`config.mk`:
```
export PLATFORM = ihp-sg13g2
export DESIGN_NAME = kontroler_przerwan
export DESIGN_NICKNAME = d
export VERILOG_FILES = /design/src/rtl/kontroler_przerwan.sv
export SDC_FILE = /design/constraint.sdc
export NUM_CORES = 1
export LEC_CHECK = 0
export BUFFER_PORTS_ARGS = -buffer_cell sg13g2_buf_2
export CAP_MARGIN = 20
export CORE_MARGIN = 17
export CORE_UTILIZATION = 45
export CTS_CLUSTER_DIAMETER = 50
export DETAILED_ROUTE_END_ITERATION = 10
export GPL_TIMING_DRIVEN = 0
export PLACE_DENSITY_LB_ADDON = 0.2
export SLEW_MARGIN = 20
export SYNTH_ARGS = -nofsm -noshare
export SYNTH_HDL_FRONTEND = slang
export SYNTH_SLANG_ARGS = --single-unit
```
`constraint.sdc`:
```
create_clock -name clk -period 0.98 [get_ports clk]
set_input_delay 0.147 -clock clk [delete_from_list [all_inputs] [get_ports clk]]
set_output_delay 0.147 -clock clk [all_outputs]
set_load 0.005 [all_outputs]
```
`src/rtl/kontroler_przerwan.sv`:
```
// Interrupt controller: edge-latched requests, masking, fixed priority (index 0 highest),
// in-service tracking until RETI. Define INT_NESTING_EN to let strictly higher priority preempt.
module kontroler_przerwan #(
  parameter int          N_SRC     = 4,
  parameter logic [7:0]  VEC_BASE  = 8'h08,
  parameter int          VEC_SHIFT = 1
) (
  input  logic             clk,
  input  logic             rst,
  input  logic             ce,
  input  logic [N_SRC-1:0] irq_in,
  input  logic             wr_maska,
  input  logic [N_SRC-1:0] dana_maska,
  input  logic             int_en,
  input  logic             int_dis,
  input  logic             reti,
  input  logic             stos_pc_full,
  output logic             jest_przerwanie,
  output logic [7:0]       int_vec,
  output logic             gie,
  output logic [N_SRC-1:0] pending,
  output logic [N_SRC-1:0] in_service
);

  localparam int IDX_W = (N_SRC > 1) ? $clog2(N_SRC) : 1;

  typedef enum logic [0:0] {
    BEZCZYNNY  = 1'b0,
    ZGLOSZENIE = 1'b1
  } stan_t;

  function automatic logic [7:0] vec_of(input int idx);
    int v;
    v = int'(VEC_BASE) + (idx << VEC_SHIFT);
    return v[7:0];
  endfunction

  function automatic logic [N_SRC-1:0] lowest_bit(input logic [N_SRC-1:0] v);
    logic [N_SRC-1:0] r;
    logic             found;
    r     = '0;
    found = 1'b0;
    for (int i = 0; i < N_SRC; i++) begin
      r[i]  = v[i] & ~found;
      found = found | v[i];
    end
    return r;
  endfunction

  stan_t            state_r;
  stan_t            state_next_s;
  logic [N_SRC-1:0] irq_prev_r;
  logic [N_SRC-1:0] pending_r;
  logic [N_SRC-1:0] maska_r;
  logic [N_SRC-1:0] in_service_r;
  logic             gie_r;
  logic             jest_r;
  logic [7:0]       int_vec_r;
  logic [IDX_W-1:0] idx_r;

  logic [N_SRC-1:0] edge_s;
  logic [N_SRC-1:0] blocked_s;
  logic [N_SRC-1:0] elig_s;
  logic [N_SRC-1:0] accept_clr_s;
  logic [N_SRC-1:0] reti_clr_s;
  logic [IDX_W-1:0] win_idx_s;
  logic [7:0]       win_vec_s;
  logic             start_s;
  logic             accept_s;
  logic             blk_acc_s;

  assign edge_s       = irq_in & ~irq_prev_r;
  assign elig_s       = pending_r & maska_r & ~blocked_s;
  assign accept_clr_s = accept_s ? (N_SRC'(1'b1) << idx_r) : '0;
  assign reti_clr_s   = (reti && ce) ? lowest_bit(in_service_r) : '0;

  // Blocking mask derived from the in-service set
  always_comb begin
    blocked_s = '0;
    blk_acc_s = 1'b0;
`ifdef INT_NESTING_EN
    for (int i = 0; i < N_SRC; i++) begin
      blk_acc_s    = blk_acc_s | in_service_r[i];
      blocked_s[i] = blk_acc_s;
    end
`else
    blk_acc_s = |in_service_r;
    blocked_s = {N_SRC{blk_acc_s}};
`endif
  end

  // Priority pick: lowest eligible index wins
  always_comb begin
    win_idx_s = '0;
    win_vec_s = 8'h00;
    for (int i = N_SRC - 1; i >= 0; i--) begin
      win_idx_s = elig_s[i] ? IDX_W'(i) : win_idx_s;
      win_vec_s = elig_s[i] ? vec_of(i) : win_vec_s;
    end
  end

  // Request FSM next state and transition strobes
  always_comb begin
    state_next_s = state_r;
    start_s      = 1'b0;
    accept_s     = 1'b0;
    case (state_r)
      BEZCZYNNY: begin
        if (gie_r && (elig_s != '0) && !stos_pc_full) begin
          state_next_s = ZGLOSZENIE;
          start_s      = 1'b1;
        end else begin
          state_next_s = BEZCZYNNY;
        end
      end
      ZGLOSZENIE: begin
        if (ce) begin
          accept_s     = 1'b1;
          state_next_s = BEZCZYNNY;
        end else if (stos_pc_full) begin
          state_next_s = BEZCZYNNY;
        end else begin
          state_next_s = ZGLOSZENIE;
        end
      end
      default: begin
        state_next_s = BEZCZYNNY;
      end
    endcase
  end

  // FSM state, request outputs and latched winner
  always_ff @(posedge clk) begin
    if (rst) begin
      state_r   <= BEZCZYNNY;
      jest_r    <= 1'b0;
      int_vec_r <= 8'h00;
      idx_r     <= '0;
    end else begin
      state_r <= state_next_s;
      jest_r  <= (state_next_s == ZGLOSZENIE);
      if (start_s) begin
        int_vec_r <= win_vec_s;
        idx_r     <= win_idx_s;
      end
    end
  end

  // Request latching, mask and in-service bookkeeping; a new edge beats the accept clear
  always_ff @(posedge clk) begin
    if (rst) begin
      irq_prev_r   <= '0;
      pending_r    <= '0;
      maska_r      <= '0;
      in_service_r <= '0;
    end else begin
      irq_prev_r   <= irq_in;
      pending_r    <= (pending_r & ~accept_clr_s) | edge_s;
      in_service_r <= (in_service_r & ~reti_clr_s) | accept_clr_s;
      if (wr_maska) begin
        maska_r <= dana_maska;
      end
    end
  end

  // Global interrupt enable; accept forces it low, CLI beats SEI
  always_ff @(posedge clk) begin
    if (rst) begin
      gie_r <= 1'b0;
    end else if (accept_s) begin
      gie_r <= 1'b0;
    end else if (ce && int_dis) begin
      gie_r <= 1'b0;
    end else if (ce && int_en) begin
      gie_r <= 1'b1;
    end
  end

  assign jest_przerwanie = jest_r;
  assign int_vec         = int_vec_r;
  assign gie             = gie_r;
  assign pending         = pending_r;
  assign in_service      = in_service_r;

endmodule

```
==> results of run 1 <==
## cell usage after synthesis (2+ instances only)
cell type and n:
nand2_1 9, buf_1 7, or2_1 3, inv_1 6
nor2b_1 5, nand2b_1 6, nor2_1 8, a22oi_1 5
a21oi_1 13, o21ai_1 4, dfrbpq_1 21, and2_1 2
## cells by family after synthesis
| group | synth area share, % |
|---|---|
| other | 0.8343 |
| buffers and inverters | 4.797 |
| flip-flops | 59.13 |
| AO/OA/AOI/OAI | 12.82 |
| multiplexers | 1.043 |
| AND/OR/NAND/NOR | 21.38 |
## power groups by stage
stage,clock network [W],registers [W],logic (W)
finish,0.000292,0.00120,0.000107
global route,0.000332,0.00120,0.000120
detailed placement,0,0.00122,0.000103
floorplan,0,0.00122,0.0000539
global placement,0,0.00122,0.0000967
CTS,0.000298,0.00120,0.000104
## path summary, 6_finish.rpt
path	startpoint	endpoint	cells past startpoint
max	in_service[3]	int_vec[2]	5
min	irq_in[0]	irq_prev_r[0]	2
max reg2reg	in_service[3]	int_vec[2]	5
min reg2reg	int_vec[3]	int_vec[3]	2
## placed cells by master (no fill, tap or decap), drive strengths merged, types with 2 or more instances in the layout
| cell | instances |
|---|---|
| nor2 | 8 |
| a21oi | 13 |
| and2 | 2 |
| inv | 9 |
| nor4 | 2 |
| or2 | 3 |
| buf | 46 |
| nor2b | 5 |
| a22oi | 5 |
| nand2b | 6 |
| dfrbpq | 21 |
| nand2 | 10 |
| tielo | 5 |
| o21ai | 4 |
| tiehi | 21 |
## cell type report
type,count,area (sq um)
fill,194,1192
clock inverter,3,16.33
timing repair buffer,34,297.6
buffer,7,50.80
inverter,6,32.66
tie,26,188.7
clock buffer,5,45.36
sequential,21,1036
multi-input combinational,65,624.2
## per-stage QoR
stage	TNS, ns	util, %	hold WS (ns)
CTS	-0.07081	65.47	0.1034
global route	-0.1783	65.78	0.09054
floorplan	0	-	0.2335
global placement	-0.005111	62.24	0.2819
detailed placement	-0.03315	62.66	0.2866
finish	-0.06021	65.78	0.1077
## repair_timing
item	CTS	global route
resized for setup	4	2
setup buffers	4	0
endpoints found under the setup margin	3	4
gates cloned	0	0
pin swaps	4	3
## per-layer routing
metal   up-vias  global-route usage [%]
Metal1      454                       -
Metal2      364                   14.26
Metal3       11                   8.663
Metal4        0                       0
Metal5        -                       0
## worst max-delay path: cells and delay by family (launching register included)
family / cells / cell delay (ns)
buf+inv: 1 / 0.13
simple gates: 4 / 0.58
flops: 1 / 0.20
## flip-flops by register name, summed over array words and instances, names as in the netlist
signal / count
in_service: 4
irq_prev_r: 4
maska_r: 4
pending: 4
int_vec: 2
gie: 1
idx_r: 1
jest_przerwanie: 1
==> metrics.md, run 1 <==
| Metric | Value |
|---|---|
| Initial Util | `about half` |
| Largest net degree at the start of global routing | `9` |
| Skew final | `between 0.006 and 0.007 ns` |
| Register-to-register path setup slack | `-0.04 ns` |
| Design Area, Final | `roughly 2300 sq um` |
| Inserted Clock Buffers | `5` |
| Result of the run | `finished, violations left` |
| Vias in the first global route | `849` |
| Number of max-cap violations | `0` |
| Via count | `829` |
| Comb power frac | `under 10%` |
| Diodes inserted | `0` |
| Mapped Cells | `101` |
| Gr usage total | `5.549%` |
| Unrepaired setup endpoints after global routing | `true` |
| Clk pin slew, worst setup/hold paths | `around 0.07 ns` |
| Hold Fails Final Rpt | `0` |
| Total placed cells including tap cells | `155` |
| Maximum vdd ir drop | `0.01096 V` |
| Maximum clock frequency | `approximately 1000 MHz` |
| Post-Place Setup Slack | `-0.03315 ns` |
| Fin cells | `167` |
| Total gr overflow | `0` |
| Wire length on Metal3 | `~1600 um` |
| Clock Latency Late Sink | `around 0.19 ns` |
| Share of cells above drive strength 1 | `about a quarter` |
| Setup-failing EPs final | `2` |
| LEAKAGE | `81.28 nW` |
| # rows | `15` |
| Max-fanout violation count | `0` |
| Tap cells | `0` |
| Wire length on Metal2 | `1870 um` |
| Final HPWL DP | `about 2700 um` |
| Mapped Area | `between 1500 and 2000 sq um` |
| Antenna-violating nets left | `0` |
| Die Height | `about 96 um` |
| Final setup margin | `-0.03742 ns` |
| Measured slew at the worst slew-check pin | `roughly 0.21 ns` |
| Synth area leaders | `dfrbpq_1, a21oi_1, nand2_1` |
| Die W | `around 96 um` |
| DR DRC count | `0` |
| Max-slew violations | `0` |
| Slowest stage delay, CP | `0.23 ns` |
| Hold WC Path Type | `in -> reg` |
| CTS tree | `done` |
| Num ports | `34` |
| Root buffer cell | `buf_2` |
| Crit path time final | `approximately 1.0 ns` |
| CP Max Fanout | `3` |
| Cell taking the most area after synthesis | `dfrbpq_1` |
| Vias/cell | `a little under 5` |
| Max layer used | `Metal4` |
| Yosys top cell area share | `between 50% and 60%` |
| Placed cell area | `about 2200 sq um` |
| Initial DRC Count | `33` |
| Final #Nets | `about 180` |
| Mean Syn Cell Area | `~17 sq um` |
| Per-cell routed wire length | `about 21 um` |
| Clk network pwr share | `a little under a fifth` |
| IO buf count | `28` |
| Critical Path RT | `1.06 ns` |
| Final WL | `about 3500 um` |
| GPL Wtd Cong | `0.5266` |
| CP startpoint kind | `flop` |
| Seq cells post-synth | `21` |
| Sw Ratio | `between 15 and 20%` |
| Top_reg_cell synth | `dfrbpq_1` |
| Arrival time worst endpoint | `roughly 1.1 ns` |
| Core area | `approximately 3500 sq um` |
| First-pass GRT wire length | `between 5000 and 6000 um` |
| Pwr dens | `between 600 and 700 nW/um^2` |
| Clock buffer depth | `2` |
| Reg power frac | `between 70% and 80%` |
| Layout area overhead | `31.70%` |
| Netlist cell types | `24` |
| Register area share after synthesis | `between 50 and 60%` |
| Fin crit share | `103.8%` |
| Clk sinks | `21` |
| Total Power | `0.001599 W` |
| Slew HR | `about nine tenths` |
| Slowest CP cell | `or4_1` |
| Post-cts hold buffer count | `0` |
| Die area | `roughly 9300 sq um` |
| Int Power | `0.001348 W` |
| Detailed Routing Iterations Pass 1 | `4` |
| DR WL Metal4 | `approximately 34 um` |
| Syn. warnings | `1` |
| Failing checks | `negative setup slack` |
| CP Class | `reg -> reg` |
| Endpoint class of the critical path | `flop` |
| NetSw | `0.0002505 W` |
| H-tree Lvls | `2` |
| CP Cell Sequence | `or4_1 > nor4_2 > buf_1 > nor2b_2 > nor3_2` |
| Initial antenna violation count | `0` |
Power figures use the tool's default switching activity.
==> run 2, diff against run 1 <==
--- a/config.mk
+++ b/config.mk
@@ -7,10 +7,10 @@
 export LEC_CHECK = 0
 export BUFFER_PORTS_ARGS = -buffer_cell sg13g2_buf_2
 export CAP_MARGIN = 20
-export CORE_MARGIN = 17
-export CORE_UTILIZATION = 45
+export CORE_AREA = 17 17 80 83
 export CTS_CLUSTER_DIAMETER = 50
 export DETAILED_ROUTE_END_ITERATION = 10
+export DIE_AREA = 0 0 97 100
 export GPL_TIMING_DRIVEN = 0
 export PLACE_DENSITY_LB_ADDON = 0.2
 export SLEW_MARGIN = 20
==> constraint.sdc (replaced) <==
create_clock -name clk -period 1.2 [get_ports clk]
set_input_delay 0.18 -clock clk [delete_from_list [all_inputs] [get_ports clk]]
set_output_delay 0.18 -clock clk [all_outputs]
set_load 0.005 [all_outputs]
==> metrics.md, run 2 (same netlist as run 1, synthesis figures left out) <==
| Metric | Value |
|---|---|
| Setup-failing EPs final | `0` |
| Die W | `approximately 97 um` |
| Max-fanout violation count | `0` |
| Via count | `798` |
| Detailed Routing Iterations Pass 1 | `4` |
| Clock buffer depth | `2` |
| Number of max-cap violations | `0` |
| Fin util | `between 50 and 60%` |
| Clock Latency Late Sink | `0.19 ns` |
| Min-delay src | `irq_in[3]` |
| Reg2reg start | `in_service[0]` |
| CP Buf/Inv Count | `0` |
| Commonest cells after routing, fill and taps aside | `buf_2, dfrbpq_1, tiehi` |
| GPL Wtd Cong | `approximately 0.50` |
| CP Class | `reg -> reg` |
| Vias in the first global route | `between 800 and 900` |
| Max-slew violations | `0` |
| Unrepaired setup endpoints after global routing | `false` |
| R2R depth | `4` |
| Die Height | `around 100 um` |
| Maximum clock frequency | `a little under 1000 MHz` |
| Worst Hold Depth | `2` |
| IO buf count | `28` |
| Area occupied by registers | `between 1000 and 1500 sq um` |
| Post-CTS setup buffer count | `0` |
| Antenna-violating nets left | `0` |
| Hold worst-path end | `irq_prev_r[3]` |
| Clk network pwr share | `18.1%` |
| First-pass GRT wire length | `between 4000 and 5000 um` |
| # rows | `16` |
| Arrival time worst endpoint | `1.10 ns` |
| Crit path time final | `roughly 1.0 ns` |
| Worst r2r dst | `idx_r[0]` |
| CTS tree | `done` |
| Setup_tns | `0 ns` |
| Largest net degree at the start of global routing | `9` |
| Final setup margin | `roughly 0.18 ns` |
| Final #Nets | `178` |
| Total Power | `roughly 0.0013 W` |
| Post-cts hold buffer count | `0` |
| Hold Fails Final Rpt | `0` |
| Most common cell after layout, fill and taps aside | `buf_2` |
| Final WL | `~3100 um` |
| Post-Place Setup Slack | `approximately 0.20 ns` |
| Hold WC Path Type | `in -> reg` |
| CP Cell Sequence | `or4_1 > nor4_2 > nand2_2 > mux2_1` |
| Initial antenna violation count | `0` |
| Slowest stage delay, CP | `between 0.2 and 0.3 ns` |
| Endpoint class of the critical path | `flop` |
| Vias/cell | `4.896` |
| NetSw | `~0.0002 W` |
| CP startpoint kind | `flop` |
| Largest delay share family, worst path | `simple AND/OR/NAND/NOR gates` |
| Skew final | `roughly 0.0028 ns` |
| Comb power frac | `between 6 and 7%` |
| Multi-input gate area | `613.3 sq um` |
| Reg power frac | `between 70% and 80%` |
| Fin crit share | `between 80% and 90%` |
| Total gr overflow | `0` |
| Share of cells above drive strength 1 | `22.09%` |
| Result of the run | `finished, final reports clean` |
| Slowest CP cell | `or4_1` |
| Layout area overhead | `28.99%` |
| DR DRC count | `0` |
| CP Launch Point | `in_service[0]` |
| Initial DRC Count | `17` |
| Clk pin slew, worst setup/hold paths | `about 0.06 ns` |
| Sw Ratio | `15.23%` |
| Initial Util | `approximately 46%` |
| Measured slew at the worst slew-check pin | `roughly 0.2 ns` |
| Clk sinks | `21` |
| Die area | `just under 10000 sq um` |
| Maximum vdd ir drop | `0.005846 V` |
| H-tree Lvls | `2` |
| Root buffer cell | `buf_2` |
| Pwr dens | `around 580 nW/um^2` |
| Inserted Clock Buffers | `5` |
| Gr usage total | `slightly below 5%` |
| Fill cell count | `215` |
| CP Max Fanout | `5` |
| LEAKAGE | `approximately 100 nW` |
| Register-to-register path setup slack | `between 0.15 and 0.2 ns` |
| Core area | `~3800 sq um` |
| CTS resizes | `0` |
| Tap cells | `0` |
| Int Power | `0.001100 W` |
| Final HPWL DP | `approximately 2600 um` |
| Diodes inserted | `0` |
| Critical Path RT | `1.28 ns` |
| Per-cell routed wire length | `roughly 19 um` |
| Slew HR | `between 90% and 100%` |
| Num ports | `34` |
run 2: layer usage:
metal	share of wire, %	wire length, um	global-route usage, %
Metal2	52	1618	12.68
Metal3	46	1441	7.862
Metal4	2.2	69	0
Metal5	0	0	0
run 2: through the flow:
step / instance area (sq um) / cells / hold slack, ns
final: 2244 / 163 / 0.1467
after detailed placement: 2183 / 155 / 0.2840
after global placement: 2168 / 153 / 0.2821
after floorplan: 1914 / 125 / 0.2665
after CTS: 2244 / 163 / 0.1365
after global routing: 2244 / 163 / 0.1140
run 2: cell type report:
type                    instances  share of cell area (%)
plain buffers                   7                   2.264
clock buffers                   5                   2.021
clock inverters                 3                  0.7276
inverters                       6                   1.455
multi-input cells              65                   27.32
flip-flops and latches         21                   45.84
tie cells                      26                   8.407
repair buffers                 30                   11.96
run 2: worst max path at each step:
stage | end | depth (start not counted)
finish | idx_r[0] | 4
global route | idx_r[0] | 4
CTS | idx_r[0] | 4
detailed placement | idx_r[0] | 4
global placement | idx_r[0] | 4
floorplan | idx_r[0] | 4
run 2: power by group through the flow:
stage               Combinational (W)  Sequential [W]  Clock [W]
floorplan                   0.0000440        0.000993          0
global placement            0.0000791        0.000995          0
detailed placement          0.0000827        0.000996          0
CTS                         0.0000828        0.000979   0.000244
global route                0.0000948        0.000978   0.000279
finish                      0.0000839        0.000979   0.000235
==> run 3, diff against run 2 <==
--- a/config.mk
+++ b/config.mk
@@ -5,12 +5,12 @@
 export SDC_FILE = /design/constraint.sdc
 export NUM_CORES = 1
 export LEC_CHECK = 0
-export BUFFER_PORTS_ARGS = -buffer_cell sg13g2_buf_2
 export CAP_MARGIN = 20
 export CORE_AREA = 17 17 80 83
 export CTS_CLUSTER_DIAMETER = 50
 export DETAILED_ROUTE_END_ITERATION = 10
 export DIE_AREA = 0 0 97 100
+export DONT_BUFFER_PORTS = 1
 export GPL_TIMING_DRIVEN = 0
 export PLACE_DENSITY_LB_ADDON = 0.2
 export SLEW_MARGIN = 20
==> metrics.md, run 3 (same netlist as run 1, synthesis figures left out) <==
| Metric | Value |
|---|---|
| Setup_tns | `0 ns` |
| Antenna-violating nets left | `0` |
| Arrival time worst endpoint | `approximately 1.1 ns` |
| Per-cell routed wire length | `~23 um` |
| CP Launch Point | `in_service[0]` |
| Initial antenna violation count | `0` |
| Layer with the highest usage | `Metal2` |
| Diodes inserted | `0` |
| CTS tree | `done` |
| Slowest CP cell | `or4_1` |
| Setup-failing EPs final | `0` |
| Fill cell count | `around 220` |
| Initial Util | `between 40% and 50%` |
| Clk pin slew, worst setup/hold paths | `~0.06 ns` |
| Wire length on Metal3 | `1506 um` |
| CP startpoint kind | `flop` |
| Clk sinks | `21` |
| DR WL Metal4 | `around 75 um` |
| Worst Hold Depth | `1` |
| Fin crit share | `between 80 and 90%` |
| Metal4 usage in global routing | `0.1598%` |
| CP Max Fanout | `5` |
| Wire length on Metal2 | `between 1500 and 2000 um` |
| Hold worst-path end | `irq_prev_r[1]` |
| Unrepaired setup endpoints after global routing | `false` |
| Reg2reg start | `in_service[0]` |
| # rows | `16` |
| LEAKAGE | `115.4 nW` |
| Register-to-register path setup slack | `around 0.15 ns` |
| Crit path time final | `1.050 ns` |
| Max-fanout violation count | `0` |
| Die Height | `approximately 100 um` |
| Gr usage total | `under 10%` |
| Largest net degree at the start of global routing | `9` |
| Initial DRC Count | `26` |
| Final WL | `about 3200 um` |
| Pwr dens | `about 640 nW/um^2` |
| CTS resizes | `0` |
| CP Cell Sequence | `or4_1 > nor4_2 > nand2_2 > mux2_1` |
| Vias in the first global route | `760` |
| Max-slew violations | `0` |
| DR DRC count | `0` |
| Skew final | `about 0.0014 ns` |
| Commonest cells after routing, fill and taps aside | `dfrbpq_1, tiehi, a21oi_1` |
| Final #Nets | `150` |
| Share of cells above drive strength 1 | `between 5 and 6%` |
| Num ports | `34` |
| Critical Path RT | `about 1.3 ns` |
| Root buffer cell | `buf_2` |
| Clock Latency Late Sink | `about 0.19 ns` |
| Final setup margin | `approximately 0.15 ns` |
| Post-cts hold buffer count | `0` |
| Die W | `between 90 and 100 um` |
| Post-CTS setup buffer count | `0` |
| Die area | `about 9700 sq um` |
| IO buf count | `0` |
| R2R depth | `4` |
| Clock buffer depth | `2` |
| Via count | `~730` |
| CP Buf/Inv Count | `0` |
| Measured slew at the worst slew-check pin | `0.1984 ns` |
| Min-delay src | `irq_in[1]` |
| Vias/cell | `roughly 5.4` |
| Endpoint class of the critical path | `flop` |
| Worst r2r dst | `idx_r[0]` |
| Slowest stage delay, CP | `roughly 0.26 ns` |
| GPL Wtd Cong | `0.4868` |
| Layout area overhead | `14.39%` |
| Maximum vdd ir drop | `between 0.005 and 0.006 V` |
| H-tree Lvls | `2` |
| Post-Place Setup Slack | `~0.18 ns` |
| Inserted Clock Buffers | `5` |
| Slew HR | `between 90% and 100%` |
| Maximum clock frequency | `952.5 MHz` |
| Result of the run | `finished, final reports clean` |
| GRT Metal2 Usage | `13.53%` |
| Number of max-cap violations | `0` |
| Hold Fails Final Rpt | `0` |
| Hold WC Path Type | `in -> reg` |
| Largest delay share family, worst path | `simple AND/OR/NAND/NOR gates` |
| Tap cells | `0` |
| Total gr overflow | `0` |
| Final HPWL DP | `roughly 2600 um` |
| Core area | `3774 sq um` |
| CP Class | `reg -> reg` |
| First-pass GRT wire length | `between 5000 and 6000 um` |
| GRT Metal3 Usage | `under 10%` |
| Detailed Routing Iterations Pass 1 | `4` |
run 3: area by class of cell:
type	count	area (sq um)	area share (%)
sequential	21	1029	51.69
clock inverter	3	16.33	0.8204
clock buffer	5	45.36	2.279
tie	26	188.7	9.480
multi-input combinational	65	613.3	30.81
inverter	6	32.66	1.641
buffer	7	50.80	2.552
timing repair buffer	2	14.52	0.7293
run 3: metrics by stage:
stage               utilization (%)  hold slack [ns]  power, W  cells  area (sq um)
floorplan                         -           0.2665  0.001037    125          1914
global placement              50.72           0.2712  0.001048    125          1914
detailed placement            51.11           0.2720  0.001052    127          1929
CTS                           52.74          0.05787  0.001284    135          1990
global route                  52.74          0.03351  0.001325    135          1990
finish                        52.74          0.06415  0.001277    135          1990
run 3: worst max path at each step:
stage / endpoint / cells after the start
3_3_place_gp: idx_r[0] / 4
2_1_floorplan: idx_r[0] / 4
5_1_grt: idx_r[0] / 4
6_report: idx_r[0] / 4
3_5_place_dp: idx_r[0] / 4
4_1_cts: idx_r[0] / 4
run 3: routing by layer:
metal,vias up,part of all wire [%]
Metal4,0,2.4
Metal3,12,48
Metal2,323,50
Metal5,-,0
Metal1,391,-
run 3: where the power goes:
part           internal (W)  total (W)  switching, W
registers          0.000967   0.000981     0.0000135
logic             0.0000233  0.0000546     0.0000312
clock network     0.0000907   0.000241      0.000150
total               0.00108    0.00128      0.000195
